$ cat config.mk
export PLATFORM = ihp-sg13g2
export DESIGN_NAME = hevc_idct4_1d_flat
export DESIGN_NICKNAME = d
export VERILOG_FILES = /design/src/rtl/hevc_idct4_1d_pkg.sv /design/src/rtl/hevc_idct4_1d_if.sv /design/src/rtl/hevc_idct4_1d_butterfly.sv /design/src/rtl/hevc_idct4_1d.sv /design/src/flat_wrapper.sv
export SDC_FILE = /design/constraint.sdc
export NUM_CORES = 1
export LEC_CHECK = 0
export BUFFER_PORTS_ARGS = -buffer_cell sg13g2_buf_1
export CAP_MARGIN = 20
export CELL_PAD_IN_SITES_DETAIL_PLACEMENT = 2
export CELL_PAD_IN_SITES_GLOBAL_PLACEMENT = 2
export CORE_MARGIN = 20
export CORE_UTILIZATION = 39
export CTS_CLUSTER_SIZE = 7
export DETAILED_ROUTE_END_ITERATION = 16
export GPL_ROUTABILITY_DRIVEN = 0
export PLACE_DENSITY_LB_ADDON = 0.1
export RECOVER_POWER = 100
export SYNTH_ARGS = -nofsm -noshare
export SYNTH_HDL_FRONTEND = slang
export SYNTH_SLANG_ARGS = --single-unit
export TNS_END_PERCENT = 30
$ cat constraint.sdc
create_clock -name clk -period 4.3 [get_ports clk]
set_clock_uncertainty 0.05 [all_clocks]
set_input_delay 0.43 -clock clk [delete_from_list [all_inputs] [get_ports clk]]
set_output_delay 0.43 -clock clk [all_outputs]
set_load 0.01 [all_outputs]
$ cat src/rtl/hevc_idct4_1d_pkg.sv
`default_nettype none
// +--------------------------------------------------------------------------+
// | hevc_xform_pkg : shared constants, lane/row types and rounding helper    |
// | Rev 1.0 - initial release                                                |
// +--------------------------------------------------------------------------+
package hevc_xform_pkg;

  localparam int C64    = 64;
  localparam int C83    = 83;
  localparam int C36    = 36;
  localparam int COEF_W = 16;
  localparam int SAMP_W = 16;

  typedef logic signed [COEF_W-1:0] coef_t;
  typedef logic signed [SAMP_W-1:0] samp_t;

  typedef struct packed {
    coef_t x3;
    coef_t x2;
    coef_t x1;
    coef_t x0;
  } coef_row_t;

  typedef struct packed {
    samp_t y3;
    samp_t y2;
    samp_t y1;
    samp_t y0;
  } samp_row_t;

  // Round half up, then arithmetic (floor) shift.
  function automatic logic signed [63:0] round_shift(input logic signed [63:0] val,
                                                     input int sh);
    return (val + (64'sd1 <<< (sh - 1))) >>> sh;
  endfunction

endpackage
`default_nettype wire

$ cat src/rtl/hevc_idct4_1d_if.sv
`default_nettype none
// +--------------------------------------------------------------------------+
// | hevc_idct4_1d_if : coefficient-in / sample-out valid-ready bundle        |
// | Rev 1.0 - initial release                                                |
// +--------------------------------------------------------------------------+
interface hevc_idct4_1d_if
  import hevc_xform_pkg::*;
#(
  parameter int IN_W  = COEF_W,
  parameter int OUT_W = SAMP_W
);
  logic               in_valid;
  logic               in_ready;
  logic [4*IN_W-1:0]  in_coef;
  logic               out_valid;
  logic               out_ready;
  logic [4*OUT_W-1:0] out_samp;
  logic [1:0]         out_row;
  logic               out_last;

  modport master (
    output in_valid, in_coef, out_ready,
    input  in_ready, out_valid, out_samp, out_row, out_last
  );

  modport slave (
    input  in_valid, in_coef, out_ready,
    output in_ready, out_valid, out_samp, out_row, out_last
  );
endinterface
`default_nettype wire

$ cat src/rtl/hevc_idct4_1d_butterfly.sv
`default_nettype none
// +--------------------------------------------------------------------------+
// | hevc_idct4_butterfly : combinational even/odd partial sums of 4-pt IDCT  |
// | Rev 1.0 - initial release                                                |
// +--------------------------------------------------------------------------+
module hevc_idct4_butterfly
  import hevc_xform_pkg::*;
#(
  parameter int IN_W  = 16,
  parameter int ACC_W = IN_W + 9
) (
  input  wire signed [IN_W-1:0]  x0,
  input  wire signed [IN_W-1:0]  x1,
  input  wire signed [IN_W-1:0]  x2,
  input  wire signed [IN_W-1:0]  x3,
  output logic signed [ACC_W-1:0] e0,
  output logic signed [ACC_W-1:0] e1,
  output logic signed [ACC_W-1:0] o0,
  output logic signed [ACC_W-1:0] o1
);
  localparam logic signed [ACC_W-1:0] c_k64 = ACC_W'(C64);
  localparam logic signed [ACC_W-1:0] c_k83 = ACC_W'(C83);
  localparam logic signed [ACC_W-1:0] c_k36 = ACC_W'(C36);

  logic signed [ACC_W-1:0] w_x0, w_x1, w_x2, w_x3;

  // Widen before any arithmetic so no intermediate can overflow.
  assign w_x0 = {{(ACC_W-IN_W){x0[IN_W-1]}}, x0};
  assign w_x1 = {{(ACC_W-IN_W){x1[IN_W-1]}}, x1};
  assign w_x2 = {{(ACC_W-IN_W){x2[IN_W-1]}}, x2};
  assign w_x3 = {{(ACC_W-IN_W){x3[IN_W-1]}}, x3};

  assign e0 = c_k64 * (w_x0 + w_x2);
  assign e1 = c_k64 * (w_x0 - w_x2);
  assign o0 = c_k83 * w_x1 + c_k36 * w_x3;
  assign o1 = c_k36 * w_x1 - c_k83 * w_x3;

endmodule
`default_nettype wire

$ cat src/rtl/hevc_idct4_1d.sv
`default_nettype none
// +--------------------------------------------------------------------------+
// | hevc_idct4_1d : 2-stage pipelined 4-point HEVC inverse DCT, 1 row/cycle  |
// | HEVC_IDCT4_SAT_EN : saturate outputs to OUT_W instead of wrapping        |
// | Rev 1.0 - initial release                                                |
// +--------------------------------------------------------------------------+
module hevc_idct4_1d
  import hevc_xform_pkg::*;
#(
  parameter int IN_W  = 16,
  parameter int OUT_W = 16,
  parameter int SHIFT = 7
) (
  input  wire             clk,
  input  wire             rst_n,
  hevc_idct4_1d_if.slave  bus
);
  localparam int ACC_W = IN_W + 9;

  logic [1:0]              r_rst_sync;
  logic                    w_rst_n;
  logic                    w_out_adv;
  logic                    r_s1_v;
  logic [1:0]              r_s1_row;
  logic [1:0]              r_cnt;
  logic signed [ACC_W-1:0] r_e0, r_e1, r_o0, r_o1;
  logic signed [ACC_W-1:0] w_e0, w_e1, w_o0, w_o1;
  logic signed [ACC_W-1:0] w_y [4];
  logic [4*OUT_W-1:0]      w_samp_nxt;
  logic                    r_out_v;
  logic [4*OUT_W-1:0]      r_out_samp;
  logic [1:0]              r_out_row;
  logic                    r_out_last;

  always_ff @(posedge clk or negedge rst_n) begin
    if (!rst_n) r_rst_sync <= 2'b00;
    else        r_rst_sync <= {r_rst_sync[0], 1'b1};
  end
  assign w_rst_n = r_rst_sync[1];

  // Input is refused until the synchronised reset has released the pipeline.
  assign w_out_adv    = !r_out_v || bus.out_ready;
  assign bus.in_ready = w_rst_n && (!r_s1_v || w_out_adv);

  hevc_idct4_butterfly #(.IN_W(IN_W), .ACC_W(ACC_W)) u_bfly (
    .x0 (bus.in_coef[0*IN_W +: IN_W]),
    .x1 (bus.in_coef[1*IN_W +: IN_W]),
    .x2 (bus.in_coef[2*IN_W +: IN_W]),
    .x3 (bus.in_coef[3*IN_W +: IN_W]),
    .e0 (w_e0),
    .e1 (w_e1),
    .o0 (w_o0),
    .o1 (w_o1)
  );

  always_ff @(posedge clk or negedge w_rst_n) begin
    if (!w_rst_n) begin
      r_s1_v   <= 1'b0;
      r_s1_row <= 2'd0;
      r_cnt    <= 2'd0;
      r_e0     <= '0;
      r_e1     <= '0;
      r_o0     <= '0;
      r_o1     <= '0;
    end else if (bus.in_ready) begin
      r_s1_v <= bus.in_valid;
      if (bus.in_valid) begin
        r_e0     <= w_e0;
        r_e1     <= w_e1;
        r_o0     <= w_o0;
        r_o1     <= w_o1;
        r_s1_row <= r_cnt;
        r_cnt    <= r_cnt + 2'd1;
      end
    end
  end

  assign w_y[0] = r_e0 + r_o0;
  assign w_y[1] = r_e1 + r_o1;
  assign w_y[2] = r_e1 - r_o1;
  assign w_y[3] = r_e0 - r_o0;

  for (genvar i = 0; i < 4; i++) begin : g_lane
    logic signed [63:0] w_r;
    logic [OUT_W-1:0]   w_lane;

    assign w_r = round_shift(64'(w_y[i]), SHIFT);
`ifdef HEVC_IDCT4_SAT_EN
    localparam logic signed [63:0] c_max = (64'sd1 <<< (OUT_W - 1)) - 64'sd1;
    localparam logic signed [63:0] c_min = -(64'sd1 <<< (OUT_W - 1));

    always_comb begin
      w_lane = w_r[OUT_W-1:0];
      if (w_r > c_max)      w_lane = c_max[OUT_W-1:0];
      else if (w_r < c_min) w_lane = c_min[OUT_W-1:0];
    end
`else
    logic [63-OUT_W:0] w_unused_hi;

    assign w_unused_hi = w_r[63:OUT_W];
    assign w_lane      = w_r[OUT_W-1:0];
`endif
    assign w_samp_nxt[i*OUT_W +: OUT_W] = w_lane;
  end

  always_ff @(posedge clk or negedge w_rst_n) begin
    if (!w_rst_n) begin
      r_out_v    <= 1'b0;
      r_out_samp <= '0;
      r_out_row  <= 2'd0;
      r_out_last <= 1'b0;
    end else if (w_out_adv) begin
      r_out_v <= r_s1_v;
      if (r_s1_v) begin
        r_out_samp <= w_samp_nxt;
        r_out_row  <= r_s1_row;
        r_out_last <= (r_s1_row == 2'd3);
      end
    end
  end

  assign bus.out_valid = r_out_v;
  assign bus.out_samp  = r_out_samp;
  assign bus.out_row   = r_out_row;
  assign bus.out_last  = r_out_last;

endmodule
`default_nettype wire

$ cat src/flat_wrapper.sv
// flat-port wrapper written by rule: the top's interface ports become plain ports
module hevc_idct4_1d_flat import hevc_xform_pkg::*;
#(
  parameter int IN_W  = 16,
  parameter int OUT_W = 16,
  parameter int SHIFT = 7
)
  (clk, rst_n, bus_in_valid, bus_in_coef, bus_out_ready, bus_in_ready, bus_out_valid, bus_out_samp, bus_out_row, bus_out_last);
  hevc_idct4_1d_if #(.IN_W(IN_W), .OUT_W(OUT_W)) bus_i ();
  input  wire clk;
  input  wire rst_n;
  input wire logic [$bits(bus_i.in_valid)-1:0] bus_in_valid;
  input wire logic [$bits(bus_i.in_coef)-1:0] bus_in_coef;
  input wire logic [$bits(bus_i.out_ready)-1:0] bus_out_ready;
  output wire logic [$bits(bus_i.in_ready)-1:0] bus_in_ready;
  output wire logic [$bits(bus_i.out_valid)-1:0] bus_out_valid;
  output wire logic [$bits(bus_i.out_samp)-1:0] bus_out_samp;
  output wire logic [$bits(bus_i.out_row)-1:0] bus_out_row;
  output wire logic [$bits(bus_i.out_last)-1:0] bus_out_last;
  assign bus_i.in_valid = bus_in_valid;
  assign bus_i.in_coef = bus_in_coef;
  assign bus_i.out_ready = bus_out_ready;
  assign bus_in_ready = bus_i.in_ready;
  assign bus_out_valid = bus_i.out_valid;
  assign bus_out_samp = bus_i.out_samp;
  assign bus_out_row = bus_i.out_row;
  assign bus_out_last = bus_i.out_last;
  hevc_idct4_1d #(.IN_W(IN_W), .OUT_W(OUT_W), .SHIFT(SHIFT)) u_core (.clk(clk), .rst_n(rst_n), .bus(bus_i));
endmodule
==> results list <==
- Setup repair after global routing missed its margin: no
- Number of max-fanout violations in the final report: 1
- Across the run, the number of max-cap violations was 0.
* Netlist cell types: 38
- Seq/Total Area, Yosys: 21.54%
- Filler instances: 6253
- The tree is rooted in a buf_16.
- Detailed routing inserted a total of 19.69k vias.
- Data arrives at the worst endpoint at 4.07 ns.
* Number of iterations in the first detailed-routing pass: 5
- Global-route total usage across every layer: 10.03%
- Fin. max-slew vios: 0
- The synthesized netlist occupies a cell area of 35030 µm².
- Type of the worst setup path: in2reg
- Share of total power consumed by net switching: 38.21%
- The number of antenna diodes in the final layout is 0.
- Global routing finished with a remaining overflow of 0.
* Leakage component of the power: 3.290 µW
* Number of storage elements in the synthesis netlist: 154
- # IOs: 137
- Count of hold buffers inserted by post-cts repair: 0
- In this run the power density over the cells is 278.2 nW/µm².
- Die outline height: 339.7 µm
* Minimum clock period after layout: 3.957 ns
* Final net count: 3108
- Max-slew headroom: 79.45%
* Period utilisation layout: 92.03%
* CP Launch Type: primary input
- Critical Path Sink Type: flip-flop
* WL Metal4: 1.437 mm
- Cell count after synthesis: 2960
- Result of the run: finished with violations
- The initial antenna violation count came to 0.
- Utilization after layout: 42.10%
- The via count of the first global-routing pass is 20.82k.
- Highest fanout seen on the critical path: 8
* Metal3 wirelength from detailed routing: 39.61 mm
- Cell internal power was estimated by the tool at 6388 µW.
- No sink is reached through more buffers than the 3 on the longest clock path.
- Once detailed placement completed, the half-perimeter wirelength came to 76.06 mm.
* TritonCTS Buffers: 49
- Most frequent cells in the layout: nand2_1, o21ai_1, buf_1
- In this run the number of H-tree levels came out at 5.
- Placement Setup Slack: -0.04358 ns
- In this run, the number of DRC markers left after iteration 0 of detailed routing was 929.
* Wire length on Metal2: 50.23 mm
- After detailed routing, the number of vias per cell comes to 6.469.
- Wire length per cell after detailed routing: 29.99 µm
* Number of failing setup endpoints in the final timing report: 0
- Most used flip-flop cell after synthesis: dfrbpq_1
- Yosys synthesis warning count: 1
- Count of final hold-check violations: 0
- For the final routed database, the setup TNS stands at 0 ns.
- The first global-routing pass estimated 142.2 mm of wire.
- Combinational share of power: 48.4%
- In this run the standard cell core region covers 88310 µm².
- For the worst setup path, the data required time is 4.42 ns.
- Initial core utilization: 39.67%
* Fraction of final layout cells sized beyond drive strength 1: 2.365%
- TritonCTS built the clock tree.
- A synthesized cell averages 11.83 µm².
* Final Hold Slack: 0.1396 ns
- At the later pin of the worst-skew pair, clock insertion delay measures 0.30 ns.
* Worst min-delay path class: reg2reg
- Worst supply voltage drop on vdd: 8.083 mV
- Min setup slack post-route: 0.3427 ns
- Sequential cells burn 29.8% of the power.
- Port buffering added 136 buffers.
- After detailed routing, the number of remaining DRC violations is 0.
- Maximum number of pins on one net before global-route repair: 17
* Antenna-violating nets left: 0
- Leaving out fill and tap cells, the most frequent cell in the layout is nand2_1.
- The area growth from synthesis to layout is 6.122%.
- Synthesis produced a netlist with a net count of 3028.
- Pin slew with the least headroom to its limit: 0.5152 ns
- The die is 339.7 µm wide.
- The floorplan step defined a die boundary enclosing 115400 µm².
- In this run, the clock network consumes 21.8% of the power.
* CTS clock-pin slew for the worst setup and hold paths: 0.02 ns
- Sw Pwr: 3952 µW
* Violations in the final reports: max-fanout violations
- Number of sinks handled by clock tree synthesis: 154
- The floorplan has 78 rows.
- Maximum clock frequency: 252.7 MHz
- The routed design has 91.28 mm of wire.
- Tapcell count: 0
[per-layer routing]
layer | GRT usage, % | share of wire [%]
Metal2 | 25.56 | 55
Metal3 | 15.53 | 43
Metal4 | 0.05467 | 1.6
Metal5 | 0 | 0
[metrics by stage]
| step | instance area (µm²) | cells | total power [µW] |
|---|---|---|---|
| after detailed placement | 34890 | 2985 | 8136 |
| after CTS | 37140 | 3040 | 10440 |
| after global routing | 37180 | 3044 | 11130 |
| final | 37180 | 3044 | 10340 |
| after floorplan | 35030 | 2960 | 6856 |
| after global placement | 34890 | 2985 | 7895 |
[final timing paths]
| check | startpoint | to | cells past startpoint | slack (ns) |
|---|---|---|---|---|
| max | bus_in_coef[51] | u_core.r_o0[21] | 23 | 0.34 |
| min | u_core.r_rst_sync[0] | u_core.r_rst_sync[1] | 0 | 0.14 |
| max reg2reg | u_core.r_o0[5] | u_core.bus.out_samp[63] | 19 | 0.56 |
| min reg2reg | u_core.r_rst_sync[0] | u_core.r_rst_sync[1] | 0 | 0.14 |
| max in group asynchronous | u_core.r_rst_sync[1] | u_core.r_e1[9] | 5 | 2.43 |
| min in group asynchronous | rst_n | u_core.r_rst_sync[1] | 1 | 0.27 |
[power by group through the flow]
stage | logic, µW | clock network (µW) | registers, µW
detailed placement | 5030 | 0 | 3110
finish | 5010 | 2250 | 3080
CTS | 5070 | 2270 | 3100
global placement | 4820 | 0 | 3080
floorplan | 3900 | 0 | 2950
global route | 5640 | 2340 | 3160
[state kept, by name, summed over array words and instances, names as in the netlist]
signal	flops
u_core.bus.out_last	1
u_core.bus.out_row	2
u_core.bus.out_samp	64
u_core.bus.out_valid	1
u_core.r_cnt	2
u_core.r_e0	16
u_core.r_e1	17
u_core.r_o0	23
u_core.r_o1	23
u_core.r_rst_sync	2
u_core.r_s1_row	2
u_core.r_s1_v	1
[synthesized netlist by cell type (all sizes together), types with 12 or more instances]
cell type / n / share of area, %
nand3: 85 / 2.2
nand2b: 76 / 2.0
nor3: 74 / 1.9
nor2b: 56 / 1.5
and3: 20 / 0.73
a21oi: 182 / 4.8
nor2: 223 / 4.7
or4: 12 / 0.50
nand2: 396 / 8.2
a221oi: 53 / 2.2
inv: 107 / 1.7
buf: 327 / 7.8
and2: 54 / 1.4
and4: 14 / 0.58
a22oi: 48 / 1.5
a21o: 71 / 2.6
or3: 13 / 0.47
dfrbpq: 154 / 22
xor2: 121 / 5.0
or2: 65 / 1.7
nand3b: 17 / 0.62
xnor2: 313 / 13
o21ai: 381 / 9.9
mux2: 33 / 1.7
nor4: 33 / 1.1
nand4: 31 / 0.96
[worst max-delay path, stage by stage]
cell	delay, ns
buf_1	0.15
buf_2	0.18
buf_2	0.15
buf_1	0.21
xnor2_1	0.16
xnor2_1	0.23
xnor2_1	0.15
xnor2_1	0.16
a21oi_1	0.15
o21ai_1	0.19
nand2_1	0.09
a221oi_1	0.22
or2_1	0.16
nand3_1	0.15
a221oi_1	0.23
a21o_1	0.18
a21o_1	0.16
a221oi_1	0.16
nand3b_1	0.15
nand4_1	0.11
o21ai_1	0.10
xnor2_1	0.10
o21ai_1	0.08
[timing repair]
item,CTS,global route
gates resized for setup,0,2
setup endpoints to repair,0,7
setup buffers,0,4
[cells by family after synthesis]
group,count (synthesis),share of synthesized area (%)
simple gates,1169,28.44
compound gates,735,20.88
xor+xnor,434,17.98
buf+inv,434,9.422
flops,154,21.54
mux,33,1.709
other cells,1,0.02072
[layout make-up]
cell class                      count  area, µm²  share of cell area [%]
Clock buffer                       49       2223                   5.979
Clock inverter                      6      32.66                 0.08785
Inverter                          107      584.2                   1.572
Multi-Input combinational cell   2371      24180                   65.05
Sequential cell                   154       7544                   20.29
Tie cell                            1      7.258                 0.01952
Timing Repair Buffer              356       2602                   6.999
Note: power is estimated with default switching activity, not from simulation.
